`config.mk`:
```
export PLATFORM = asap7
export DESIGN_NAME = mem_access_ctrl
export DESIGN_NICKNAME = d
export VERILOG_FILES = /design/src/rtl/mem_access_ctrl.sv
export SDC_FILE = /design/constraint.sdc
export NUM_CORES = 1
export LEC_CHECK = 0
export ABC_AREA = 1
export BUFFER_PORTS_ARGS = -buffer_cell BUFx2_ASAP7_75t_R
export CELL_PAD_IN_SITES_DETAIL_PLACEMENT = 2
export CELL_PAD_IN_SITES_GLOBAL_PLACEMENT = 2
export CORE_UTILIZATION = 38
export CORNER = TC
export DETAILED_ROUTE_END_ITERATION = 7
export MAX_ROUTING_LAYER = M5
export PLACE_DENSITY_LB_ADDON = 0.08
export SLEW_MARGIN = 20
export SYNTH_ARGS = -nofsm -noshare
export SYNTH_HDL_FRONTEND = slang
export SYNTH_SLANG_ARGS = --single-unit
```
`constraint.sdc`:
```
# times in ps, capacitances in fF
create_clock -name clk -period 560 [get_ports clk]
set_input_delay 28 -clock clk [delete_from_list [all_inputs] [get_ports clk]]
set_output_delay 28 -clock clk [all_outputs]
set_load 2 [all_outputs]
```
`src/rtl/mem_access_ctrl.sv`:
```
// mem_access_ctrl: single-outstanding load/store initiator with sub-word read-modify-write and big-endian lanes.
module mem_access_ctrl #(
    parameter int WORD_LEN    = 32,
    parameter bit CHECK_ALIGN = 1'b1
) (
    input  logic                clk,
    input  logic                rst,
    input  logic                reqValid,
    output logic                reqReady,
    input  logic                reqWrite,
    input  logic [1:0]          reqSize,
    input  logic                reqSigned,
    input  logic [WORD_LEN-1:0] reqAddress,
    input  logic [WORD_LEN-1:0] reqData,
    output logic                respValid,
    output logic                respErr,
    output logic [WORD_LEN-1:0] loadData,
    output logic                dmReadEn,
    output logic                dmWriteEn,
    output logic [WORD_LEN-1:0] dmAddress,
    output logic [WORD_LEN-1:0] dmDataIn,
    input  logic [WORD_LEN-1:0] dmDataOut
);
    typedef enum logic [2:0] {IDLE, RD, WR, RMW_RD, RMW_WR, ERR} state_t;
    state_t state, state_next;
    logic [WORD_LEN-1:0] addr_q, data_q, merge_q, load_ext, merged;
    logic [1:0] off_q, size_q;
    logic sgn_q, accept, misaligned;
    logic [4:0] byte_sh, half_sh;
    logic [7:0] rd_byte;
    logic [15:0] rd_half;
    always_comb begin
        accept = reqValid & reqReady;
        misaligned = CHECK_ALIGN && ((reqSize == 2'b01 && reqAddress[0]) ||
                                     (reqSize[1] && reqAddress[1:0] != 2'b00));
        // offset 0 is the most significant lane, hence the inverted offset
        byte_sh = {~off_q, 3'b000};
        half_sh = {~off_q[1], 4'b0000};
        rd_byte = 8'(dmDataOut >> byte_sh);
        rd_half = 16'(dmDataOut >> half_sh);
        load_ext = size_q == 2'b00 ? {{(WORD_LEN-8){sgn_q & rd_byte[7]}}, rd_byte} :
                   size_q == 2'b01 ? {{(WORD_LEN-16){sgn_q & rd_half[15]}}, rd_half} : dmDataOut;
        merged = size_q == 2'b00 ?
                 (dmDataOut & ~(WORD_LEN'(8'hFF) << byte_sh)) | (WORD_LEN'(data_q[7:0]) << byte_sh) :
                 (dmDataOut & ~(WORD_LEN'(16'hFFFF) << half_sh)) | (WORD_LEN'(data_q[15:0]) << half_sh);
    end
    always_ff @(posedge clk) begin
        if (rst) state <= IDLE;
        else     state <= state_next;
    end
    always_comb begin
        state_next = state;
        reqReady   = state == IDLE;
        dmReadEn   = 1'b0;
        dmWriteEn  = 1'b0;
        dmAddress  = '0;
        dmDataIn   = '0;
        case (state)
            IDLE: if (accept) state_next = misaligned ? ERR : !reqWrite ? RD : reqSize[1] ? WR : RMW_RD;
            RD: begin
                dmReadEn   = !rst;
                dmAddress  = addr_q;
                state_next = IDLE;
            end
            WR: begin
                dmWriteEn  = !rst;
                dmAddress  = addr_q;
                dmDataIn   = dmWriteEn ? data_q : '0;
                state_next = IDLE;
            end
            RMW_RD: begin
                dmReadEn   = !rst;
                dmAddress  = addr_q;
                state_next = RMW_WR;
            end
            RMW_WR: begin
                dmWriteEn  = !rst;
                dmAddress  = addr_q;
                dmDataIn   = dmWriteEn ? merge_q : '0;
                state_next = IDLE;
            end
            default: state_next = IDLE;
        endcase
    end
    always_ff @(posedge clk) begin
        if (rst) begin
            respValid <= 1'b0;
            respErr   <= 1'b0;
            loadData  <= '0;
            addr_q    <= '0;
            data_q    <= '0;
            merge_q   <= '0;
            off_q     <= '0;
            size_q    <= '0;
            sgn_q     <= 1'b0;
        end else begin
            respValid <= state == RD || state == WR || state == RMW_WR || state == ERR;
            respErr   <= state == ERR;
            if (accept) begin
                addr_q <= {reqAddress[WORD_LEN-1:2], 2'b00};
                off_q  <= reqAddress[1:0];
                size_q <= reqSize;
                sgn_q  <= reqSigned;
                data_q <= reqData;
            end
            if (state == RD) loadData <= load_ext;
            if (state == RMW_RD) merge_q <= merged;
        end
    end
endmodule

```
; ---- After elaboration in Yosys (flattened, before gate mapping)
; Cells that the tools add are included.
[totals]
register_bits = 136
wordCells = 62
input_bits = 103
[classes]
bitwise = 11
shifts = 6
n_reduce_logical = 13
n_mux = 14
n_eq_ne = 8
[op_table]
columns = op, n
row1 = $mux 32, 6
row2 = $and 32x32->32, 2
row3 = $not 32->32, 2
row4 = $or 32x32->32, 2
row5 = $pmux 32 s2, 1
row6 = $shl 16x5->32, 1
row7 = $shl 16x5->32 const A, 1
row8 = $shl 8x5->32, 1
row9 = $shl 8x5->32 const A, 1
row10 = $shr 32x5->16, 1
row11 = $shr 32x5->8, 1
row12 = $eq 3x2->1 const B, 2
row13 = $eq 3x3->1 const B, 2
row14 = $mux 3, 2
row15 = $pmux 3 s2, 1
row16 = $eq 2x1->1 const B, 2
row17 = $logic_or 1x1->1, 4
row18 = $reduce_or 2->1, 2
row19 = $reduce_or 4->1, 1
row20 = $and 1x1->1, 3
row21 = $eq 3x1->1 const B, 1
row22 = $logic_not 3->1, 1
row23 = $mux 1, 3
row24 = $logic_and 1x1->1, 2
row25 = 7 further kinds, 7

; ---- Depth between registers and ports, before layout
; Gate-level depths: netlist (run 1).
[logic_depth]
word_depth = 6
depth_mapped = 8

; ---- Least setup slack after synthesis (run 1)
; Ideal clock, no wire load.
[synth_timing]
path_type = reg-to-output
start = register state[2]
end = output port dmAddress[10]
path_buffers = 2
slack_ps = 310.1
stages_incl_launch_ff = 7
arrival_ps = 221.9
cell_sequence = DFFHQNx1 > BUFx3 > AND3x1 > NOR2x1 > OAI21x1 > BUFx2 > AND2x2
[synth_between]
elab_chain_cells = 3
[synth_rtl]
columns = element, line_no
row1 = "start, declared", 25  ; state_t state, state_next;
row2 = "start signal, assigned", 49  ; else state <= state_next;
row3 = $eq 3x1->1 (tied with other cells), 58  ; case (state)
row4 = $reduce_or 4->1 (no source line) (*), --
row5 = $mux 32 (*), 58
row6 = "end, declared", 20  ; output logic [WORD_LEN-1:0] dmAddress,
; Mark *: on every way between the ends. The rest lies on a longest branch, timed or not.

; ---- Worst setup path after layout (run 1)
[layout_timing]
start = register state[2]
end = output port dmAddress[8]
; The elaborated chain is that of the path after synthesis.

==> impl_metrics.json, run 1 <==
{
  "run_status": "finished clean",
  "core.rowCount": 67,
  "wl_m2_um": 1640,
  "crit_path_start_kind": "register",
  "dr.first_iter.drc_count": 160,
  "p_leak_uw": 0.147,
  "rsz0062_at_grt": "false",
  "placed_cells": 1345,
  "reg2reg_to": "addr_q[27]$_SDFFE_PP0P_",
  "globalRouteOverflowTotal": 0,
  "cts_tree": "built",
  "setup_ws_ps": 72.0,
  "final_antenna_net_count": 0,
  "synth_top_area_frac": 0.312,
  "p_sw_frac": 0.318,
  "r2r-start": "state[2]$_SDFFE_PP0P_",
  "sequentialPowerShare": 0.367,
  "avgSynthCellArea_um2": 0.117,
  "tightest_slew_ps": 205,
  "holdPathStages": 5,
  "grt_pass1_wl_um": 6430,
  "rr_worst_depth": 7,
  "cts_buffer_depth": 2,
  "dr_total_vias": 11100,
  "grt_pass1_vias": 11300,
  "drtPass1Iterations": 3,
  "max_freq_ghz": 2.05,
  "gp_congestion": 0.616,
  "diodes": 0,
  "finClkSkew_ps": 6.32,
  "crit_fanout": 33,
  "whs_endpoint": "merge_q[12]$_SDFFE_PP0P_",
  "ys_seq_area_frac": 0.312,
  "regArea_um2": 39.7,
  "p_int_uw": 632,
  "placed_area_um2": 139,
  "areaGrowthSynthToFinish_pct": 28.8,
  "setup_viol": 0,
  "ys_types": 28,
  "ys_warn_count": 1,
  "critPathKind": "register to output port",
  "post-route-period-util": 0.871,
  "cts.repair.resized": 0,
  "synth_cells": 1083,
  "crit_family": "simple AND/OR/NAND/NOR gates",
  "drcViolationCount": 0,
  "utilization": 0.495,
  "drive_gt1_frac": 0.450,
  "yosys-top-cells-area": "DFFHQNx1, AOI21x1, OAI21x1",
  "worst-endpoint-arrival_ps": 460,
  "dp_slack_ps": 173,
  "vias_per_cell": 6.80,
  "dp_hpwl_um": 2630,
  "cp_slowest_cell": "DFFHQNx1",
  "cap_viol_max_count": 0,
  "worstSetupEndpointType": "output port",
  "clock_power_share": 0.358,
  "routedWlPerCell_um": 2.60,
  "period_minus_slack_ps": 488,
  "multi_input_area_um2": 71.2,
  "worstHoldStart": "dmDataOut[12]",
  "clk_pin_slew_ps": 16,
  "synth_top_cell_by_area": "DFFHQNx1",
  "crit_required_ps": 532,
  "numCtsBuffers": 17,
  "die_w_um": 20.3,
  "p_per_area_nw_per_um2": 5670,
  "htree_levels": 4,
  "p_switching_uw": 295,
  "cp_slowest_stage_delay_ps": 91,
  "r2r_slack_ps": 180,
  "hold_path_class": "input pin to register",
  "clk_latency_ps": 88,
  "synth_area_um2": 127,
  "wl_m4_um": 217,
  "p_comb_frac": 0.274,
  "io_pins": 204,
  "relSlewSlack": 0.358,
  "grt_max_degree": 69,
  "ys_ff_latch": 136,
  "final_design_area_no_fill_um2": 164,
  "clock-sinks": 136,
  "grt.total_usage": 0.164,
  "floorplan.initialDensity": 0.385,
  "ctsRootBufferMaster": "BUFx4",
  "fp.dieH_um": 20.3,
  "slew_viol_final": 0,
  "final_cell_count_no_fill": 1628,
  "core-area_um2": 330,
  "fill_cells": 2421,
  "path_cells": "INVx1 > AND3x1 > BUFx3 > NOR2x1 > OAI21x1 > AND2x2 > BUFx2",
  "ir_worst_vdd_mv": 2.10,
  "wirelength_um": 4230,
  "finalNetCount": 1584,
  "path_buf_inv": 3,
  "die_area_um2": 411,
  "finalHoldViolCount": 0,
  "tns_ps": 0,
  "wl_m3_um": 2240,
  "port_buffers": 201
}
==> placed cells by master (no fill, tap or decap) <==
| cell | count |
|---|---|
| BUFx2 | 451 |
| AND3x1 | 7 |
| INVx4 | 2 |
| BUFx4 | 1 |
| AO21x1 | 106 |
| BUFx24 | 3 |
| INVx5 | 2 |
| AND4x1 | 1 |
| AND2x4 | 1 |
| AOI21x1 | 153 |
| INVx1 | 162 |
| NOR2x1 | 44 |
| BUFx3 | 13 |
| DFFHQNx1 | 134 |
| AO22x1 | 32 |
| AO221x1 | 1 |
| INVx3 | 5 |
| NAND2x1 | 45 |
| AND2x2 | 93 |
| NAND3x1 | 7 |
| OAI21x1 | 108 |
| OA211x2 | 21 |
| OR3x1 | 17 |
| BUFx4f | 3 |
| OA21x2 | 40 |
| DFFHQNx2 | 2 |
| BUFx6f | 3 |
| NAND2x2 | 4 |
| AOI211x1 | 3 |
| TIELOx1 | 2 |
| INVx2 | 6 |
| BUFx10 | 21 |
| AO21x2 | 1 |
==> cells in the mapped netlist <==
library cell  instances
INVx2                 6
NOR2x1               44
OAI21x1             108
AND2x2               93
INVx3                 2
AND3x1                7
DFFHQNx1            136
AOI211x1              3
AND2x4                1
BUFx4f                5
BUFx2                60
INVx1               163
BUFx3                13
OA211x2              21
AO221x1               1
AND4x1                1
OR3x1                17
AO21x1              106
BUFx12f               4
AOI21x1             153
NAND2x1              45
BUFx6f                9
AO21x2                1
NAND2x2               4
OA21x2               40
TIELOx1               1
NAND3x1               7
AO22x1               32
==> layout make-up <==
class | count | area share
inverter | 171 | 0.0470
tie | 2 | 0.000535
tap | 134 | 0.0239
multi-input combinational | 684 | 0.435
clock inverter | 6 | 0.00303
clock buffer | 26 | 0.0331
timing repair buffer | 469 | 0.215
sequential | 136 | 0.243
==> flip-flops by register name, summed over array words and instances (netlist names) <==
name / flops
data_q: 32
merge_q: 32
size_q: 2
loadData: 32
off_q: 2
respValid: 1
respErr: 1
sgn_q: 1
state: 3
addr_q: 30
==> stage by stage <==
step,power (uW),hold WS (ps)
after floorplan,528,31.6
final,927,2.50
after global routing,954,0.351
after detailed placement,565,53.2
after CTS,923,0.752
after global placement,563,52.6
==> power by group through the flow <==
stage                     sequential [uW]  combinational [uW]  clock (uW)
after CTS                             340                 250         334
after global routing                  342                 267         345
after floorplan                       344                 184           0
after detailed placement              349                 216           0
after global placement                349                 215           0
final                                 341                 254         332
==> repair_timing <==
action	in CTS	in global routing
hold buffers	250	0
setup buffers	0	0
endpoints found under the hold margin	116	0
==> layer usage <==
metal	track usage	up-vias	part of all wire
M7	-	-	0
M6	-	0	0
M5	0.0265	0	0.032
M4	0.0307	136	0.051
M3	0.281	439	0.53
M2	0.267	6142	0.39
M1	-	4347	-
==> tightest hold or removal path, delay by kind of cell <==
kind / cells / cell delay [ps]
compound gates: 3 / 37
buf+inv: 2 / 37
==> logic make-up (layout without fill, tap and decap cells) <==
kind of cell	after synthesis	count (layout)	share of synthesized area
AOI/OAI and AO/OA	465	465	0.403
buffers and inverters	262	672	0.127
DFF	136	136	0.312
other	1	2	0.000344
and+or+nand+nor	219	219	0.157
==> how the worst max path moves through the flow <==
| stage | cells after the start | to | startpoint |
|---|---|---|---|
| 2_1_floorplan | 6 | dmAddress[10] | state[2]$_SDFFE_PP0P_ |
| 3_3_place_gp | 7 | dmAddress[5] | state[2]$_SDFFE_PP0P_ |
| 3_5_place_dp | 7 | dmAddress[4] | state[2]$_SDFFE_PP0P_ |
| 4_1_cts | 7 | dmAddress[4] | state[2]$_SDFFE_PP0P_ |
| 5_1_grt | 7 | dmAddress[8] | state[2]$_SDFFE_PP0P_ |
| 6_report | 7 | dmAddress[8] | state[2]$_SDFFE_PP0P_ |
No activity file was read; power rests on OpenSTA's default activity.
==> run 2, diff against run 1 <==
- ABC_AREA: 1 -> default
==> run 2 against run 1 <==
  * Sequential power is essentially flat
  * Sequential share of layout area grew 3.4 points
  * Area after synthesis shrank 11%
  * Global-route usage shrank 1.2 points
  * Combinational power shrank 15%
  * Flip-flop and latch count is the same
==> impl_metrics.json, run 2 <==
{
  "die_area_um2": 369,
  "cts_tree": "built",
  "p_comb_frac": 0.245,
  "cp-startpoint": "state[0]$_SDFFE_PP0P_",
  "numCtsBuffers": 17,
  "synth_comb_area_leader": "compound AO/OA/AOI/OAI gates",
  "ctsRootBufferMaster": "BUFx4",
  "rr_worst_depth": 5,
  "diodes": 0,
  "ys_types": 32,
  "hold_buffers": 155,
  "synth_cells": 857,
  "core.rowCount": 63,
  "drcViolationCount": 0,
  "synth_compound_area_frac": 0.381,
  "synthArstFlopShare": 0,
  "crit_fanout": 21,
  "tns_ps": 0,
  "worstHoldStart": "dmDataOut[27]",
  "p_int_uw": 603,
  "sequentialPowerShare": 0.386,
  "synth_most_common_cell": "DFFHQNx1",
  "areaGrowthSynthToFinish_pct": 27.6,
  "synth_top_area_frac": 0.353,
  "tightest_slew_ps": 238,
  "crit_path_start_kind": "register",
  "avgSynthCellArea_um2": 0.131,
  "p_leak_uw": 0.125,
  "die_w_um": 19.2,
  "regArea_um2": 39.7,
  "fill_cells": 2001,
  "yosys.area_share.xor_xnor": 0,
  "multi_input_area_um2": 62.6,
  "finalNetCount": 1266,
  "biggestRegsByFlops": "data_q (32), loadData (32), merge_q (32)",
  "p_switching_uw": 280,
  "yosys-top-cells-count": "DFFHQNx1, OA211x2, NAND2x1",
  "finalHoldViolCount": 0,
  "relSlewSlack": 0.258,
  "synth_top_cell_by_area": "DFFHQNx1",
  "cts_buffer_depth": 2,
  "synthAdderAreaFrac": 0,
  "ys_warn_count": 1,
  "dr_total_vias": 9854,
  "grt_max_degree": 79,
  "routedWlPerCell_um": 2.76,
  "postCtsSetupRepairBufs": 0,
  "cts.repair.resized": 0,
  "yosys-top-cells-area": "DFFHQNx1, OA211x2, NAND2x1",
  "clock-sinks": 136,
  "yosys.area_share.simple": 0.175,
  "dp_hpwl_um": 2320,
  "dr.first_iter.drc_count": 322,
  "synthFlopType": "DFFHQNx1",
  "rsz0062_at_grt": "false",
  "totalPowerFinal_uw": 884,
  "cap_viol_max_count": 0,
  "p_sw_frac": 0.317,
  "p_per_area_nw_per_um2": 6160,
  "port_buffers": 201,
  "grt.total_usage": 0.152,
  "layout_common_cells": "BUFx2, DFFHQNx1, OA211x2",
  "ys_ff_latch": 136,
  "clk_latency_ps": 86,
  "period_minus_slack_ps": 450,
  "worstSetupEndpointType": "output port",
  "endpoint": "dmDataIn[3]",
  "clk_pin_slew_ps": 18,
  "grt_pass1_wl_um": 5380,
  "wirelength_um": 3590,
  "drtPass1Iterations": 5,
  "htree_levels": 4,
  "finClkSkew_ps": 7.50,
  "final_antenna_net_count": 0,
  "critPathKind": "register to output port",
  "clock_power_share": 0.369,
  "ys_seq_area_frac": 0.353,
  "vias_per_cell": 7.57,
  "setup_viol": 0,
  "ir_worst_vdd_mv": 1.84,
  "grt_pass1_vias": 9597,
  "worst-endpoint-arrival_ps": 422,
  "reg2reg_to": "data_q[21]$_SDFFE_PP0P_",
  "r2r_slack_ps": 182,
  "layout_commonest_cell": "BUFx2",
  "max_freq_ghz": 2.22,
  "gp_congestion": 0.613,
  "synth_area_um2": 112,
  "floorplan.initialDensity": 0.385,
  "drive_gt1_frac": 0.515,
  "fp.dieH_um": 19.2,
  "post-route-period-util": 0.803,
  "run_status": "finished clean",
  "slew_viol_final": 0,
  "globalRouteOverflowTotal": 0,
  "core-area_um2": 292,
  "io_pins": 204,
  "r2r-start": "state[2]$_SDFFE_PP0P_",
  "crit_required_ps": 532,
  "hold_path_class": "input pin to register"
}
==> run 2: layer usage <==
metal,wire length (um),global-route usage,up-vias,share of wire
M1,-,-,3717,-
M2,1420,0.261,5498,0.40
M3,1790,0.242,513,0.50
M4,275,0.0392,126,0.077
M5,105,0.0260,0,0.029
M6,0,-,0,0
M7,0,-,-,0
==> run 2: critical path, stage by stage (launching register included) <==
cell and delay, ps:
DFFHQNx1 71, INVx1 28, OR3x1 95, BUFx3 58, OA22x2 33, NOR2x1 11
BUFx2 28
==> run 2: area by class of cell <==
type / count / area share
inverters: 77 / 0.0240
repair buffers: 373 / 0.193
flip-flops and latches: 136 / 0.276
clock buffers: 22 / 0.0323
well taps: 126 / 0.0256
tie cells: 2 / 0.000610
clock inverters: 10 / 0.0123
multi-input cells: 556 / 0.436
==> run 2: power groups by stage <==
stage               clock network [uW]  registers [uW]  logic, uW
floorplan                            0             346        159
global placement                     0             351        195
detailed placement                   0             350        196
CTS                                328             341        215
global route                       338             342        227
finish                             326             341        217
==> run 2: cell families (layout without fill, tap and decap cells) <==
logic type / after synthesis / count (layout)
compound gates: 337 / 337
buf+inv: 164 / 482
flops: 136 / 136
other cells: 1 / 2
simple gates: 219 / 219
==> run 2: worst min path at each step <==
stage	endpoint	slack [ps]	cells past startpoint
after global routing	addr_q[9]$_SDFFE_PP0P_	0.2	4
after global placement	merge_q[6]$_SDFFE_PP0P_	58	1
final	merge_q[27]$_SDFFE_PP0P_	3	4
after CTS	merge_q[24]$_SDFFE_PP0P_	0.08	4
after detailed placement	merge_q[6]$_SDFFE_PP0P_	59	1
after floorplan	loadData[15]$_SDFFE_PP0P_	39	2
==> run 2: through the flow <==
step                hold WS, ps  utilization  cells  cell area [um2]  setup WS [ps]
global route              0.206        0.491   1302              143           90.8
global placement           58.1        0.430   1112              126            209
detailed placement         58.8        0.430   1112              126            205
floorplan                  38.9            -    858              113            296
CTS                      0.0797        0.490   1299              143            114
finish                     2.80        0.491   1302              143            110
==> run 3, diff against run 2 <==
- CORE_UTILIZATION: 38 -> 32
- clock period: 560 -> 393 ps (I/O delays scaled with it)
==> run 3 against run 2 <==
  * Critical path type unchanged
  * Combinational power increased by 54%
  * Die area increased by 17%
  * Highest routed layer unchanged
  * Core utilization decreased by 5.5 points
  * Global-route usage decreased by 1.7 points
  * Design area increased by 5.9%
==> impl_metrics.json, run 3 (synthesized netlist as in run 2, its figures left out) <==
{
  "globalRouteOverflowTotal": 0,
  "fp.dieH_um": 20.7,
  "crit_path_start_kind": "register",
  "final_design_area_no_fill_um2": 152,
  "clk_latency_ps": 86,
  "dr.first_iter.drc_count": 281,
  "max_freq_ghz": 2.67,
  "diodes": 0,
  "worstSetupEndpointType": "output port",
  "cp_slowest_cell": "DFFHQNx1",
  "floorplan.initialDensity": 0.323,
  "ir_worst_vdd_mv": 3.51,
  "hold_path_class": "input pin to register",
  "dr_total_vias": 10100,
  "biggestRegsByFlops": "data_q (32), loadData (32), merge_q (32)",
  "cap_viol_max_count": 0,
  "routedWlPerCell_um": 2.63,
  "final_antenna_net_count": 0,
  "cp-startpoint": "state[0]$_SDFFE_PP0P_",
  "tns_ps": 0,
  "cp_slowest_stage_delay_ps": 69,
  "post-route-period-util": 0.955,
  "run_status": "finished clean",
  "grt_pass1_wl_um": 5590,
  "r2r_slack_ps": 54,
  "grt_max_degree": 94,
  "layout_common_cells": "BUFx2, DFFHQNx1, OA211x2",
  "path_cells": "INVx2 > OR3x1 > BUFx5 > OA22x2 > NOR2x1 > BUFx2",
  "dp_hpwl_um": 2430,
  "p_per_area_nw_per_um2": 8840,
  "reg2reg_to": "data_q[21]$_SDFFE_PP0P_",
  "wl_m4_um": 271,
  "period_minus_slack_ps": 375,
  "fill_cells": 2293,
  "drive_gt1_frac": 0.555,
  "clk_pin_slew_ps": 16,
  "numCtsBuffers": 17,
  "setup_viol": 0,
  "grt_pass1_vias": 10100,
  "cts_buffer_depth": 2,
  "areaGrowthSynthToFinish_pct": 35.1,
  "critPathKind": "register to output port",
  "ctsRootBufferMaster": "BUFx4",
  "relSlewSlack": 0.491,
  "finClkSkew_ps": 5.35,
  "wl_m3_um": 1880,
  "port_buffers": 201,
  "worst-endpoint-arrival_ps": 356,
  "core-area_um2": 348,
  "clock-sinks": 136,
  "layout_commonest_cell": "BUFx2",
  "crit_required_ps": 373,
  "drtPass1Iterations": 4,
  "io_pins": 204,
  "drcViolationCount": 0,
  "cts_tree": "built",
  "vias_per_cell": 7.13,
  "highest_layer": "M5",
  "crit_fanout": 33,
  "grt.total_usage": 0.135,
  "core.rowCount": 69,
  "die_w_um": 20.7,
  "rr_worst_depth": 6,
  "tightest_slew_ps": 163,
  "gp_congestion": 0.607,
  "die_area_um2": 430,
  "r2r-start": "state[2]$_SDFFE_PP0P_",
  "wl_m2_um": 1460,
  "placed_area_um2": 127,
  "slew_viol_final": 0,
  "finalNetCount": 1365,
  "p_leak_uw": 0.136,
  "rsz0062_at_grt": "false",
  "htree_levels": 4,
  "finalHoldViolCount": 0,
  "wirelength_um": 3720,
  "holdWs_ps": 4.71,
  "endpoint": "dmDataIn[1]"
}
run 3: cell count changes in the layout (fill, tap and decap cells not counted), sizes merged:
cell	previous run	this run
INV	84	83
CKINVDC	3	1
BUF	395	497
run 3: report_power, final:
part / internal [uW] / switching [uW]
combinational: 161 / 173
clock: 334 / 187
sequential: 455 / 32.1
total: 951 / 392
run 3: worst min-delay path by stage:
stage	slack [ps]	cells past startpoint	startpoint	end
after floorplan	31	2	dmDataOut[15]	loadData[15]$_SDFFE_PP0P_
after global placement	55	4	reqWrite	state[1]$_SDFFE_PP0P_
after detailed placement	55	4	reqWrite	state[1]$_SDFFE_PP0P_
after CTS	-8	3	dmDataOut[22]	loadData[22]$_SDFFE_PP0P_
after global routing	0.2	5	dmDataOut[4]	merge_q[4]$_SDFFE_PP0P_
final	5	5	dmDataOut[1]	merge_q[1]$_SDFFE_PP0P_
run 3: what timing repair did:
item / CTS / global route
setup endpoints to repair: 36 / 25
gates resized for setup: 4 / 2
hold endpoints to repair: 121 / 20
setup buffers: 0 / 3
hold buffers: 234 / 12
run 3: per-layer routing:
| metal | track usage | vias to the layer above |
|---|---|---|
| M6 | - | 0 |
| M5 | 0.0239 | 0 |
| M3 | 0.217 | 476 |
| M1 | - | 3915 |
| M4 | 0.0414 | 133 |
| M7 | - | - |
| M2 | 0.222 | 5550 |
run 3: worst max-delay path, delay by kind of cell (launching register included):
kind            cells  cell delay [ps]
buf+inv             3               87
flops               1               69
simple gates        2               51
compound gates      1               43
run 3: per-stage QoR:
stage	util	instances	setup slack, ps	total power, uW
after floorplan	-	858	132	719
after global placement	0.364	1132	83.5	781
after detailed placement	0.364	1132	79.8	781
after CTS	0.433	1398	4.78	1350
after global routing	0.436	1413	1.09	1380
final	0.436	1413	17.9	1340
run 3: cell type report:
| type | instances | area, um2 | area share |
|---|---|---|---|
| Tie cell | 2 | 0.0875 | 0.000576 |
| Inverter | 77 | 3.46 | 0.0227 |
| Clock inverter | 7 | 0.875 | 0.00576 |
| Timing Repair Buffer | 472 | 35.2 | 0.232 |
| Sequential cell | 136 | 39.7 | 0.261 |
| Tap cell | 138 | 4.02 | 0.0265 |
| Multi-Input combinational cell | 556 | 62.6 | 0.412 |
| Clock buffer | 25 | 5.99 | 0.0395 |
